[src/rtl/lab_seq_pkg.sv]
// Shared definitions for the truth-table sequencer: FSM state encoding and
// the default per-vector hold time.
package lab_seq_pkg;

    typedef enum logic [1:0] {
        IDLE   = 2'd0,
        APPLY  = 2'd1,
        SAMPLE = 2'd2,
        DONE   = 2'd3
    } seq_state_e;

    localparam int unsigned DEFAULT_HOLD_CYCLES = 4;

endpackage

[src/rtl/hold_timer.sv]
// Loadable down-counter that times how long each vector is held on the CUT.
// expired is high on the last hold cycle and stays high once the count has
// run out, so a late exit (e.g. waiting for a step pulse) still sees it.
module hold_timer #(
    parameter int unsigned CYCLES = 4
) (
    input  logic clk,
    input  logic reset,
    input  logic load,
    output logic expired
);

    localparam int unsigned CW = $clog2(CYCLES + 1);

    logic [CW-1:0] cnt_q;

    // Reload on entry to APPLY, otherwise count down to zero and stop.
    always_ff @(posedge clk or posedge reset) begin
        if (reset) begin
            cnt_q <= '0;
        end else if (load) begin
            cnt_q <= CW'(CYCLES);
        end else if (cnt_q != '0) begin
            cnt_q <= cnt_q - CW'(1);
        end
    end

    assign expired = (cnt_q <= CW'(1));

endmodule

[src/rtl/truth_table_sequencer.sv]
// Self-test controller: walks every input vector of a combinational CUT,
// holds each for HOLD_CYCLES cycles, samples dut_y and compares it with the
// golden table EXPECT. Reports mismatch count and first failing vector.
// Optional macro TRUTH_TABLE_SINGLE_STEP_EN adds a step input; each vector
// then advances only on a step pulse after its hold time has elapsed.
module truth_table_sequencer
    import lab_seq_pkg::*;
#(
    parameter int unsigned         IN_W        = 4,
    parameter int unsigned         HOLD_CYCLES = DEFAULT_HOLD_CYCLES,
    parameter logic [2**IN_W-1:0]  EXPECT      = 16'hA5C3
) (
    input  logic            clk,
    input  logic            reset,
    input  logic            start,
`ifdef TRUTH_TABLE_SINGLE_STEP_EN
    input  logic            step,
`endif
    input  logic            dut_y,
    output logic [IN_W-1:0] vec,
    output logic            busy,
    output logic            done,
    output logic            pass,
    output logic [IN_W:0]   err_count,
    output logic [IN_W-1:0] fail_vec,
    output logic            fail_valid
);

    localparam logic [IN_W-1:0] LAST_VEC = '1;
    localparam logic [IN_W-1:0] VEC_ONE  = IN_W'(1);
    localparam logic [IN_W:0]   ERR_ONE  = (IN_W + 1)'(1);

    seq_state_e      state_q, state_d;
    logic [IN_W-1:0] vec_q, vec_d;
    logic [IN_W:0]   err_q, err_d;
    logic [IN_W-1:0] fvec_q, fvec_d;
    logic            fvalid_q, fvalid_d;
    logic            busy_q, done_q, pass_q;
    logic            load;
    logic            expired;
    logic            step_ok;

`ifdef TRUTH_TABLE_SINGLE_STEP_EN
    assign step_ok = step;
`else
    assign step_ok = 1'b1;
`endif

    hold_timer #(
        .CYCLES (HOLD_CYCLES)
    ) u_hold_timer (
        .clk     (clk),
        .reset   (reset),
        .load    (load),
        .expired (expired)
    );

    // Next-state, vector counter and compare/result update.
    always_comb begin
        state_d  = state_q;
        vec_d    = vec_q;
        err_d    = err_q;
        fvec_d   = fvec_q;
        fvalid_d = fvalid_q;
        load     = 1'b0;
        unique case (state_q)
            IDLE: begin
                if (start) begin
                    state_d  = APPLY;
                    vec_d    = '0;
                    err_d    = '0;
                    fvec_d   = '0;
                    fvalid_d = 1'b0;
                    load     = 1'b1;
                end
            end
            APPLY: begin
                if (expired && step_ok) begin
                    state_d = SAMPLE;
                end
            end
            SAMPLE: begin
                if (dut_y != EXPECT[vec_q]) begin
                    err_d = err_q + ERR_ONE;
                    if (!fvalid_q) begin
                        fvec_d   = vec_q;
                        fvalid_d = 1'b1;
                    end
                end
                if (vec_q == LAST_VEC) begin
                    // Hold the final vector; no wrap back to 0 within a run.
                    state_d = DONE;
                end else begin
                    vec_d   = vec_q + VEC_ONE;
                    state_d = APPLY;
                    load    = 1'b1;
                end
            end
            DONE: begin
                if (!start) begin
                    state_d = IDLE;
                end
            end
            default: state_d = IDLE;
        endcase
    end

    // State, vector and result registers.
    always_ff @(posedge clk or posedge reset) begin
        if (reset) begin
            state_q  <= IDLE;
            vec_q    <= '0;
            err_q    <= '0;
            fvec_q   <= '0;
            fvalid_q <= 1'b0;
        end else begin
            state_q  <= state_d;
            vec_q    <= vec_d;
            err_q    <= err_d;
            fvec_q   <= fvec_d;
            fvalid_q <= fvalid_d;
        end
    end

    // Status outputs registered from the current state, so done/pass appear
    // once the last compare has settled into err_q.
    always_ff @(posedge clk or posedge reset) begin
        if (reset) begin
            busy_q <= 1'b0;
            done_q <= 1'b0;
            pass_q <= 1'b0;
        end else begin
            busy_q <= (state_q == APPLY) || (state_q == SAMPLE);
            done_q <= (state_q == DONE);
            if ((state_q == IDLE) && start) begin
                pass_q <= 1'b0;
            end else if (state_q == DONE) begin
                pass_q <= (err_q == '0);
            end
        end
    end

    assign vec        = vec_q;
    assign busy       = busy_q;
    assign done       = done_q;
    assign pass       = pass_q;
    assign err_count  = err_q;
    assign fail_vec   = fvec_q;
    assign fail_valid = fvalid_q;

endmodule

[config.mk]
export PLATFORM = asap7
export DESIGN_NAME = truth_table_sequencer
export DESIGN_NICKNAME = d
export VERILOG_FILES = /design/src/rtl/lab_seq_pkg.sv /design/src/rtl/hold_timer.sv /design/src/rtl/truth_table_sequencer.sv
export SDC_FILE = /design/constraint.sdc
export NUM_CORES = 1
export LEC_CHECK = 0
export CAP_MARGIN = 15
export CORE_ASPECT_RATIO = 0.8
export CORE_MARGIN = 1.5
export CORE_UTILIZATION = 35
export CORNER = BC
export CTS_CLUSTER_DIAMETER = 8
export CTS_CLUSTER_SIZE = 10
export DETAILED_ROUTE_END_ITERATION = 7
export DONT_BUFFER_PORTS = 1
export PLACE_DENSITY = 0.55
export SETUP_SLACK_MARGIN = 2.0
export SKIP_LAST_GASP = 1
export SYNTH_ARGS = -nofsm -noshare
export SYNTH_HDL_FRONTEND = slang
export SYNTH_SLANG_ARGS = --single-unit
[constraint.sdc]
# times in ps, capacitances in fF
create_clock -name clk -period 160 [get_ports clk]
set_input_delay 8 -clock clk [delete_from_list [all_inputs] [get_ports clk]]
set_output_delay 8 -clock clk [all_outputs]
set_load 1 [all_outputs]
==> results of run 1 <==
==> routing by layer <==
metal	routed length, um	GRT usage	vias to the layer above
M1	-	-	491
M2	144	0.100	696
M3	158	0.0849	71
M4	39	0.0236	16
M5	17	0.0115	0
M6	0	0	0
M7	0	0	-
==> synth_stat cells (2+ instances only) <==
cell                     number
NAND2x1_ASAP7_75t_R           3
OA21x2_ASAP7_75t_R            5
XOR2x2_ASAP7_75t_R            2
INVx2_ASAP7_75t_R             2
INVx1_ASAP7_75t_R            22
OAI21x1_ASAP7_75t_R           2
AND4x2_ASAP7_75t_R            3
OR3x1_ASAP7_75t_R             2
NOR2x1_ASAP7_75t_R           10
AO21x2_ASAP7_75t_R            5
BUFx2_ASAP7_75t_R             5
DFFASRHQNx1_ASAP7_75t_R      22
AND3x1_ASAP7_75t_R            7
AOI21x1_ASAP7_75t_R           3
AO32x1_ASAP7_75t_R            3
AND2x2_ASAP7_75t_R            2
OR4x1_ASAP7_75t_R             5
AO21x1_ASAP7_75t_R            7
AND4x1_ASAP7_75t_R            2
OA211x2_ASAP7_75t_R           3
==> final cells by class <==
cell class / instances / area, um2 / area share
sequential: 22 / 8.34 / 0.373
multi-input combinational: 73 / 7.83 / 0.350
timing repair buffer: 28 / 2.49 / 0.111
tap: 44 / 1.28 / 0.0573
inverter: 24 / 1.08 / 0.0482
tie: 22 / 0.962 / 0.0430
clock buffer: 4 / 0.394 / 0.0176
==> where the power goes <==
part	total [W]	switching (W)	internal, W
clock	0.000117	0.0000634	0.0000537
sequential	0.000316	0.0000635	0.000253
combinational	0.000536	0.000263	0.000273
total	0.000969	0.000390	0.000579
==> worst paths after layout <==
check,start,to,slack [ps]
min in group clk,start,err_count[2],3
max in group asynchronous,reset,fail_vec[3],135
setup / recovery,vec[3],fail_vec[1],-16
hold / removal,reset,done,2
setup reg to reg,vec[3],fail_vec[1],-16
hold reg to reg,u_hold_timer.cnt_q[2],u_hold_timer.cnt_q[2],50
==> repair_timing <==
| item | CTS | global route |
|---|---|---|
| pin swaps | 7 | 4 |
| hold buffers | 5 | 0 |
| gates cloned | 1 | 0 |
| setup buffers | 6 | 0 |
| hold endpoints to repair | 25 | 0 |
| gates resized for setup | 0 | 1 |
| setup endpoints to repair | 13 | 15 |
==> stage by stage <==
| stage | instances | setup slack (ps) |
|---|---|---|
| 4_1_cts | 217 | -17.8 |
| 2_1_floorplan | 145 | -18.5 |
| 3_3_place_gp | 201 | -13.0 |
| 5_1_grt | 217 | -20.7 |
| 3_5_place_dp | 201 | -14.5 |
| 6_report | 217 | -16.2 |
==> sequential cells by signal, indices dropped and copies added, names as in the netlist <==
| register | cells |
|---|---|
| pass | 1 |
| fail_valid | 1 |
| err_count | 5 |
| u_hold_timer.cnt_q | 3 |
| state_q | 2 |
| fail_vec | 4 |
| busy | 1 |
| vec | 4 |
| done | 1 |
==> cell usage in the layout (no fill, tap or decap), types with 2 or more instances in the layout <==
cell / n
OAI21x1_ASAP7_75t_R: 2
AO21x1_ASAP7_75t_R: 7
OA21x2_ASAP7_75t_R: 5
DFFASRHQNx1_ASAP7_75t_R: 22
AOI21x1_ASAP7_75t_R: 3
AO21x2_ASAP7_75t_R: 5
AND4x2_ASAP7_75t_R: 3
AO32x1_ASAP7_75t_R: 3
OR4x1_ASAP7_75t_R: 5
INVx2_ASAP7_75t_R: 2
NOR2x1_ASAP7_75t_R: 10
TIEHIx1_ASAP7_75t_R: 22
BUFx2_ASAP7_75t_R: 8
NAND2x1_ASAP7_75t_R: 3
OR3x1_ASAP7_75t_R: 2
XOR2x2_ASAP7_75t_R: 2
BUFx6f_ASAP7_75t_R: 2
INVx1_ASAP7_75t_R: 22
AND4x1_ASAP7_75t_R: 2
BUFx3_ASAP7_75t_R: 21
AND3x1_ASAP7_75t_R: 6
OA211x2_ASAP7_75t_R: 3
AND2x4_ASAP7_75t_R: 2
==> logic make-up after synthesis <==
| kind of cell | after synthesis | synth area share |
|---|---|---|
| simple gates | 38 | 0.209 |
| compound gates | 30 | 0.189 |
| buf+inv | 29 | 0.0829 |
| flops | 22 | 0.479 |
| xor+xnor | 4 | 0.0377 |
| other cells | 1 | 0.00251 |
==> results, run 1 <==
- The first global-routing pass estimated 593 um of wire.
- The HPWL reported at the end of detailed placement is 273 um.
- TritonCTS built the clock tree.
- The final reports fail on setup timing.
- The portion of the post-synthesis area used by sequential elements is 0.479.
- In this run the tool buffered the top-level ports with 0 buffer cells.
- The largest single stage delay on the critical path is between 50 and 60 ps.
- Max-cap violations in this run came to 0.
- The post-detailed-route count of antenna-violating nets is 0.
- The per-instance average area after synthesis is 0.140 um2.
- The number of pins exceeding their max-slew limit in the final report is 0.
- In this run the static leakage power is around 12 nW.
- The number of antenna diodes in the final layout is 0.
- The setup TNS after final layout is -124 ps.
- The via count of the first global-routing pass is between 1000 and 1500.
- The core area is about 47 um2.
- The clock-pin slew reported for the worst setup and hold paths after clock tree synthesis is around 28 ps.
- The gate count after technology mapping is between 100 and 150.
- Of the available clock period, the critical path in the final layout requires 1.10.
- The flow ran to the end, but the final reports show violations.
- The synthesized netlist occupies a cell area of approximately 17 um2.
- The proportion of layout cells with a drive suffix above 1 is 0.341.
- The instance area after placement is 20.8 um2.
- The data required time of the worst path is ~180 ps.
- The growth of design area from synthesis to finish is 28.6%.
- The maximum frequency from static timing analysis is ~5.7 GHz.
- Across every metal layer, demand over resource in global routing totals 0.0452.
- The logic depth of the worst path, buffers included is 6.
- The utilization of the core after routing is 0.481.
- The post-detailed-route DRC marker count is 0.
- The worst-case vdd ir drop is 10.9 mV.
- During I/O placement, the number of pins put on the boundary was 21.
- The signal on the critical path passes through BUFx3 > INVx2 > AO21x2 > XOR2x2 > AND4x2 > AO21x2.
- The die is ~11 um wide.
- The number of sinks handled by clock tree synthesis is 22.
- Yosys attributes the largest share of cell area to DFFASRHQNx1_ASAP7_75t_R 48%, INVx1_ASAP7_75t_R 5.5%, NOR2x1_ASAP7_75t_R 5.0%, AND3x1_ASAP7_75t_R 3.5%, AO21x1_ASAP7_75t_R 3.5%.
- In this design, the critical path's most frequently occurring cell is AO21x2_ASAP7_75t_R.
- The synthesized design contains 22 register bits.
- The worst register-to-register path has a depth of 6.
- The data arrival time at the worst-slack endpoint is approximately 200 ps.
- The net count of the finished layout is about 180.
- The initial utilization of the core area, before any placement, comes to 0.374.
- Across all hold checks on the routed design, the worst slack comes to 1.65 ps.
- The floorplan step defined a die boundary enclosing roughly 100 um2.
- The number of clock buffers inserted by TritonCTS is 3.
- In this run the tightest slew margin relative to its limit is 0.572.
- The maximum buffer depth of the clock tree is 2.
- The most used flip-flop cell after synthesis is DFFASRHQNx1_ASAP7_75t_R.
- The Yosys warning count is 1.
- The slowest stage of the critical path is the DFFASRHQNx1_ASAP7_75t_R cell.
- The final worst setup slack is -16.2 ps.
- The total power per unit cell area is between 40000 and 50000 nW/um2.
- Entering global routing, the biggest net connects 23 pins.
- The routability-driven placement congestion ratio is 0.493.
- The type of the most critical hold path is primary input to async pin.
- With fillers left out, the area of the finished cells amounts to ~22 um2.
- The minimum clock period after layout is between 150 and 200 ps.
- The per-cell routed wire length is 1.66 um.
- Counting flops with an async set or reset pin after synthesis yields a share of 1.00.
- The final layout contains routed wiring with a total length of 360 um.
- The nature of the critical path startpoint is a flop.
- From bottom edge to top edge, the die measures approximately 9.3 um.
- The top-area cell type share of the netlist area is 0.479.
- The violation count after the first detailed-route iteration is 15.
- Summing internal, switching and leakage power gives slightly below 0.001 W.
- Fill cells in the final layout number ~260.
- The first-pass iteration count of the detailed router is 2.
- Together, buffers and inverters on the worst path number 2.
- In this run the number of H-tree levels came out at 1.
- STA classifies the critical path endpoint as a flop.
- The floorplan has 22 rows.
- Setup violations remaining at the end of the flow were counted as 10.
- The CTS root buffer is BUFx2_ASAP7_75t_R.
- The synthesized design spends more area on one cell type than any other, namely DFFASRHQNx1_ASAP7_75t_R.
- In this run, distinct cell masters in the synthesized netlist total 29.
- Setup repair after global routing could not meet its margin everywhere.
- At the pin with the least slew margin, the transition time is between 100 and 150 ps.
- The kind of cell with the highest combined delay along the critical path is flip-flops.
- For the final database, setup skew stands at between 3 and 4 ps.
- In this run the worst path has a maximum fanout of 5.
- The clock network latency to the later pin of the worst-skew pair is about 36 ps.
- After global routing the overflow that remains totals 0.
- The via count is about 1300.
- The critical path is of the flop to flop type.
- The average via count per standard cell is ~5.9.
- The hold violation total from the final report is 0.
(Power assumes the default switching activity.)
==> inputs of run 2 (changes only) <==
--- a/config.mk
+++ b/config.mk
@@ -19,4 +19,6 @@
 export SKIP_LAST_GASP = 1
 export SYNTH_ARGS = -nofsm -noshare
 export SYNTH_HDL_FRONTEND = slang
+export SYNTH_HIERARCHICAL = 1
+export SYNTH_MINIMUM_KEEP_SIZE = 0
 export SYNTH_SLANG_ARGS = --single-unit
==> results, run 2 <==
- The run finished, with violations left.
- The final reports fail on setup timing.
- In the global route stage, overall resource usage came out at 0.0468.
- In this run, CTS created clock tree buffers numbering 3.
- The most used flip-flop cell after synthesis is DFFASRHQNx1_ASAP7_75t_R.
- Pin placement for this block handled 21 I/O pins.
- The static leakage is ~14 nW.
- STA classifies the critical path startpoint as a flop.
- The critical-path cell with the highest stage delay is DFFASRHQNx1_ASAP7_75t_R.
- The most common cell after layout, fill and taps aside is BUFx3_ASAP7_75t_R.
- Setup violations remaining at the end of the flow were counted as 10.
- The final worst setup slack is -16.0 ps.
- After clock tree synthesis, the clock-pin slew on the worst setup and hold paths is between 20 and 30 ps.
- Summed over all instances, the cell type with the most area after synthesis is DFFASRHQNx1_ASAP7_75t_R.
- The proportion of layout cells with a drive suffix above 1 is 0.366.
- The flip-flop count of the largest register, all copies and words added is 5.
- The clock network latency to the later pin of the worst-skew pair is approximately 35 ps.
- The placement row count is 23.
- For this run, the detailed router's first-pass iteration total came to 4.
- The average via count per standard cell is between 5 and 6.
- The hold violation total from the final report is 0.
- The number of diodes added for antenna fixing is 0.
- The data arrival time at the worst-slack endpoint is 199 ps.
- Synthesis instantiated 33 different standard cells from the library.
- The HPWL reported at the end of detailed placement is just under 300 um.
- In this run the number of H-tree levels came out at 1.
- The violation count after the first detailed-route iteration is a little over 60.
- The maximum buffer depth of the clock tree is 2.
- In the synthesized netlist, the cells that appear most often are 22 x DFFASRHQNx1_ASAP7_75t_R, 22 x INVx1_ASAP7_75t_R, 12 x AO21x1_ASAP7_75t_R.
- For this design the ratio of total power to cell area is roughly 18000 nW/um2.
- Clock tree synthesis selected as its root buffer the cell BUFx2_ASAP7_75t_R.
- The largest net degree at the start of global routing is 20.
- The count of non-filler cells in the finished layout is 229.
- The routed layout has 1326 vias.
- At the end of the flow, the number of nets in the layout was ~190.
- The transition time of the tightest slew-check pin is approximately 120 ps.
- The filler cells instantiated in the layout total 277.
- Relative to the synthesized area, the layout overhead comes to 28.0%.
- After detailed placement, the design holds a cell count of between 200 and 250.
- At the end of routability-driven placement, the weighted congestion stood at between 0.4 and 0.5.
- The worst setup path is of the flop to flop kind.
- The die boundary height is ~9.5 um.
- The share of the Yosys chip area taken by registers is 0.457.
- The Yosys warning count is 33.
- The biggest cell delay along the critical path is 46 ps.
- The post-synth design cell area is around 18 um2.
- The CTS tree is built.
- The flip-flop and latch count after synthesis is 22.
- The number of I/O port buffers is 0.
- The horizontal extent of the die is between 10 and 15 um.
- Along the worst path, the maximum fanout reaches 6.
- The worst clock skew on the final layout is 3.37 ps.
- The top-area cell type share of the netlist area is 0.457.
- The global-route wire length before repair is roughly 620 um.
- The wire length after detailed routing is ~380 um.
- After technology mapping, the gate count stands at 131.
- The remaining max-slew budget at the tightest pin is 0.633.
- The final cycle utilization of the critical path is 1.10.
- The number of pins exceeding their max-slew limit in the final report is 0.
- After layout, the design draws a total of about 0.00042 W.
- The tightest min-delay check is of the primary input to flop type.
- STA classifies the critical path endpoint as a flop.
- The total grt overflow is 0.
- The worst-case vdd ir drop is 4.47 mV.
- The maximum frequency from static timing analysis is about 5.7 GHz.
- The post-detailed-route count of antenna-violating nets is 0.
- The minimum clock period after layout is about 180 ps.
- The area of the die is approximately 100 um2.
- Setup repair after global routing could not meet its margin everywhere.
- The initial utilization of the core area, before any placement, comes to 0.365.
- The number of sinks handled by clock tree synthesis is 22.
- Averaged over all synthesized cells, the footprint is about 0.14 um2.
- For this run, asynchronously set or reset flops after synthesis account for 1.00.
- The data required time of the worst path is approximately 180 ps.
- In the routed design, unresolved DRC markers number 0.
- Across the run, the number of max-cap violations was 0.
- The via count of the first global-routing pass is roughly 1300.
- The total area inside the core boundary comes to roughly 50 um2.
- Dividing the detail-routed wire length by the instance count gives 1.66 um.
- Traced cell by cell, the critical path runs through BUFx3 > INVx3 > AO21x2 > XOR2x2 > AND4x2 > AO221x1.
- Sorting the synthesized cells by area gives the leading types as DFFASRHQNx1_ASAP7_75t_R 46%, AO21x1_ASAP7_75t_R 5.8%, INVx1_ASAP7_75t_R 5.3%, NOR2x1_ASAP7_75t_R 4.8%, AND3x1_ASAP7_75t_R 3.4%.
- The worst hold margin is ~3.5 ps.
- Leaving out fill and tap cells, the most frequent cells in the layout are 25 x BUFx3_ASAP7_75t_R, 22 x INVx1_ASAP7_75t_R, 22 x DFFASRHQNx1_ASAP7_75t_R, 22 x TIEHIx1_ASAP7_75t_R, 11 x AO21x1_ASAP7_75t_R.
## run 2: changes by cell type in the layout (fill, tap and decap cells not counted), moves of 3 or more
cell | previous run | this run
BUFx3_ASAP7_75t_R | 21 | 25
AOI21x1_ASAP7_75t_R | 3 | 0
OR4x1_ASAP7_75t_R | 5 | 2
AND2x2_ASAP7_75t_R | 1 | 5
OA21x2_ASAP7_75t_R | 5 | 1
AO21x1_ASAP7_75t_R | 7 | 11
## run 2: path summary, 6_finish.rpt
check | start | end | slack, ps | cells past startpoint
setup / recovery | vec[3] | err_count[1] | -16 | 6
max in group asynchronous | reset | vec[3] | 130 | 3
min in group asynchronous | reset | u_hold_timer/cnt_q[1] | 4 | 5
setup reg to reg | vec[3] | err_count[1] | -16 | 6
hold / removal | start | u_hold_timer/cnt_q[2] | 3 | 3
hold reg to reg | fail_vec[1] | fail_vec[1] | 54 | 2
## run 2: cell type report
class,count,area (um2),area share
Inverter,25,1.17,0.0499
Timing Repair Buffer,33,2.84,0.122
Clock buffer,4,0.394,0.0169
Multi-Input combinational cell,77,8.31,0.356
Tie cell,22,0.962,0.0412
Sequential cell,22,8.34,0.357
Tap cell,46,1.34,0.0574
## run 2: logic make-up (layout without fill, tap and decap cells)
kind of cell              after synthesis  count (layout)  share of synthesized area
other                                   2              22                    0.00479
and+or+nand+nor                        44              44                      0.237
buffers and inverters                  31              62                     0.0942
AOI/OAI and AO/OA                      27              27                      0.163
xor gates and xnor gates                5               6                     0.0439
DFF                                    22              22                      0.457
## run 2: metrics by stage
| step | setup TNS [ps] | utilization | area [um2] | worst slack, ps |
|---|---|---|---|---|
| after floorplan | -166 | - | 19.2 | -24.0 |
| after global placement | -62.5 | 0.434 | 21.7 | -10.8 |
| after detailed placement | -78.6 | 0.434 | 21.7 | -13.1 |
| after CTS | -98.0 | 0.464 | 23.2 | -16.4 |
| after global routing | -135 | 0.467 | 23.4 | -20.4 |
| final | -86.6 | 0.467 | 23.4 | -16.0 |
## run 2: worst max-delay path: cells and delay by family, from the launching register on
kind            cells  cell delay (ps)
buf+inv             2               24
flops               1               45
compound gates      2               35
simple gates        1               26
xor+xnor            1               33
## run 2: metal layers
layer / track usage / vias to the layer above / routed length (um)
M1: - / 515 / -
M2: 0.0977 / 721 / 142
M5: 0.0174 / 0 / 18
M3: 0.0951 / 73 / 185
M7: 0 / - / 0
M6: 0 / 0 / 0
M4: 0.0176 / 17 / 33
## run 2: where the power goes
part           leakage [nW]  internal (W)  switching, W
Combinational          11.1     0.0000442     0.0000519
Sequential             2.59      0.000184     0.0000204
Clock                 0.283     0.0000538     0.0000635
Total                  14.0      0.000282      0.000136
## run 2: what timing repair did
| item | in CTS | in global routing |
|---|---|---|
| hold buffers | 7 | 0 |
| setup endpoints to repair | 12 | 13 |
| endpoints found under the hold margin | 25 | 0 |
| setup buffers | 5 | 3 |
| cloned | 1 | 0 |
| pin swaps | 12 | 5 |
| resized for setup | 0 | 0 |
==> inputs of run 3 (changes only) <==
--- a/config.mk
+++ b/config.mk
@@ -14,7 +14,7 @@
 export CTS_CLUSTER_SIZE = 10
 export DETAILED_ROUTE_END_ITERATION = 7
 export DONT_BUFFER_PORTS = 1
-export PLACE_DENSITY = 0.55
+export PLACE_DENSITY = 0.53
 export SETUP_SLACK_MARGIN = 2.0
 export SKIP_LAST_GASP = 1
 export SYNTH_ARGS = -nofsm -noshare
==> constraint.sdc (replaced) <==
# times in ps, capacitances in fF
create_clock -name clk -period 180 [get_ports clk]
set_input_delay 9 -clock clk [delete_from_list [all_inputs] [get_ports clk]]
set_output_delay 9 -clock clk [all_outputs]
set_load 1 [all_outputs]
==> results, run 3 (synthesis gave the netlist of run 2 again) <==
- The run finished with clean final reports.
- The worst hold path depth is 3.
- The data arrival time at the worst-slack endpoint is 201 ps.
- The CTS root buffer is BUFx2_ASAP7_75t_R.
- On the worst path, the slowest cell contributes a delay of 46 ps.
- The average via count per standard cell is between 6 and 7.
- The die boundary height is approximately 9.5 um.
- The design internal power is 0.000222 W.
- The number of antenna diodes in the final layout is 0.
- Across the routed clock network, the largest skew measured is approximately 3.5 ps.
- The horizontal extent of the die is between 10 and 15 um.
- The setup path with the least slack is of type flop to flop.
- The clock power share is 0.224.
- The path class of the tightest hold or removal check is primary input to flop.
- The hold violation total from the final report is 0.
- The share of power burned in registers is 0.543.
- For this run, the total global-route usage over all layers was measured as 0.0426.
- Of the total power, the share spent switching nets is 0.341.
- The layout has 252 filler cells.
- The number of pins exceeding their max-slew limit in the final report is 0.
- The total power after layout is approximately 0.00034 W.
- The largest individual stage delay along the critical path comes from the cell DFFASRHQNx1_ASAP7_75t_R.
- The worst-case IR drop observed on VDD is 4.01 mV.
- For the pin with the worst max-slew slack, the measured transition is 121 ps.
- The worst reg2reg path endpoint is err_count[1].
- Tracing the worst setup path back leads to its startpoint at vec[3].
- After detailed routing, the average wire length per cell comes to 1.67 um.
- The wire length after detailed routing is 358 um.
- The net count of the finished layout is 175.
- The CTS tree is built.
- Clock-pin slew was measured on the worst setup and hold paths at ~27 ps.
- The number of cells traversed by the worst register-to-register path is 6.
- The static leakage is 12.3 nW.
- Setup total negative slack on the finished layout was measured at 0 ps.
- In the layout the commonest cells are 22 x INVx1_ASAP7_75t_R, 22 x DFFASRHQNx1_ASAP7_75t_R, 22 x TIEHIx1_ASAP7_75t_R.
- The HPWL reported at the end of detailed placement is ~270 um.
- Setup violations remaining at the end of the flow were counted as 0.
- The worst hold path terminates at u_hold_timer/cnt_q[0].
- The depth of the CTS H-tree is 1.
- The routability-driven placement congestion ratio is 0.501.
- The worst setup path is captured at a flop.
- The share of power burned in combinational logic is 0.232.
- The first detailed-routing pass took 2 iterations.
- The buffer and inverter count on the worst path is 2.
- Across the run, the number of max-cap violations was 0.
- The final worst setup slack is around 1.6 ps.
- The number of sinks handled by clock tree synthesis is 22.
- The largest net degree at the start of global routing is 20.
- The maximum buffer depth of the clock tree is 2.
- The post-detailed-route count of antenna-violating nets is 0.
- The worst-path maximum fanout is 6.
- The effective utilization at floorplan is 0.365.
- The core area is ~50 um2.
- The worst hold path begins at start.
- The final cycle utilization of the critical path is 0.991.
- The global-route wire length before repair is about 570 um.
- The total power per unit cell area is about 15000 nW/um2.
- Data on the critical path is required at its endpoint by a little over 200 ps.
- The violation count after the first detailed-route iteration is 54.
- The number of clock buffers inserted by TritonCTS is 3.
- The utilization of the core after routing is 0.441.
- The total grt overflow is 0.
- Row generation in the floorplan step produced 23 rows.
- The routed layout has between 1000 and 1500 vias.
- The worst setup path is launched from a flop.
- For this run, design rule violations remaining after detail routing come to 0.
- The worst-case register-to-register setup slack is 2 ps.
- The proportion of layout cells with a drive suffix above 1 is 0.308.
- The maximum frequency from static timing analysis is 5.60 GHz.
- Among cell families on the critical path, the largest total delay comes from flip-flops.
- Clock latency on the worst-skew pair, taken at its later pin, is between 30 and 40 ps.
- Input and output buffers added on the ports amount to 0.
- Setup repair after global routing could not meet its margin everywhere.
- The worst path in the final design needs a cycle of ~180 ps, including I/O delays and setup.
- The instance area after placement is approximately 21 um2.
- The flip-flop count of the largest register, all copies and words added is 5.
- The switching power is roughly 0.00011 W.
- The via count of the first global-routing pass is roughly 1200.
- Pin placement for this block handled 21 I/O pins.
- In this run the critical register-to-register path is launched from vec[3].
- Traced cell by cell, the critical path runs through BUFx3 > INVx3 > AO21x2 > XOR2x2 > AND4x2 > AO221x1.
- The area of the die is ~100 um2.
- From synthesis to final layout, the design area changed by 20.7%.
- Summing all non-filler instances in the final layout gives an area of about 22 um2.
- The remaining max-slew budget at the tightest pin is 0.623.
- The worst slack at placement is 6.35 ps.
==> run 3: worst max-delay path by stage <==
stage	end	slack (ps)	depth (start not counted)
5_1_grt	err_count[1]	-2	6
3_3_place_gp	err_count[1]	7	6
4_1_cts	err_count[1]	3	6
6_report	err_count[1]	2	6
2_1_floorplan	fail_vec[1]	-4	6
3_5_place_dp	err_count[1]	6	6
==> run 3: what timing repair did <==
action	4_1_cts	5_1_grt
setup endpoints to repair	0	4
setup buffers	0	2
endpoints found under the hold margin	24	0
gates resized for setup	0	1
hold buffers	7	0
==> run 3: per-stage QoR <==
| stage | std cells | hold slack, ps |
|---|---|---|
| after CTS | 212 | 3.49 |
| final | 215 | 2.09 |
| after detailed placement | 202 | 2.76 |
| after global routing | 215 | 1.32 |
| after global placement | 202 | 1.56 |
| after floorplan | 151 | -0.281 |
==> run 3: metal layers <==
metal	up-vias	global-route usage	routed length (um)
M1	488	-	-
M2	749	0.0874	136
M3	75	0.0870	172
M4	16	0.0218	37
M5	0	0.0109	12
M6	0	0	0
M7	-	0	0
==> run 3: tightest hold or removal path, stage by stage <==
cell	delay, ps
AND3x1_ASAP7_75t_R	18
AO21x2_ASAP7_75t_R	17
NOR3x2_ASAP7_75t_R	8
==> run 3: final cells by class <==
class                           instances  area [um2]  share of cell area
Tie cell                               22       0.962              0.0437
Inverter                               25        1.17              0.0529
Timing Repair Buffer                   20        1.71              0.0774
Clock buffer                            3       0.219             0.00993
Multi-Input combinational cell         77        8.30               0.377
Tap cell                               46        1.34              0.0609
Sequential cell                        22        8.34               0.379
==> run 3: power groups by stage <==
stage                     Combinational (W)  Clock (W)  Sequential (W)
after floorplan                   0.0000748          0        0.000181
after global placement            0.0000727          0        0.000188
after detailed placement          0.0000736          0        0.000188
after CTS                         0.0000774  0.0000784        0.000183
after global routing              0.0000825  0.0000829        0.000185
final                             0.0000785  0.0000757        0.000183
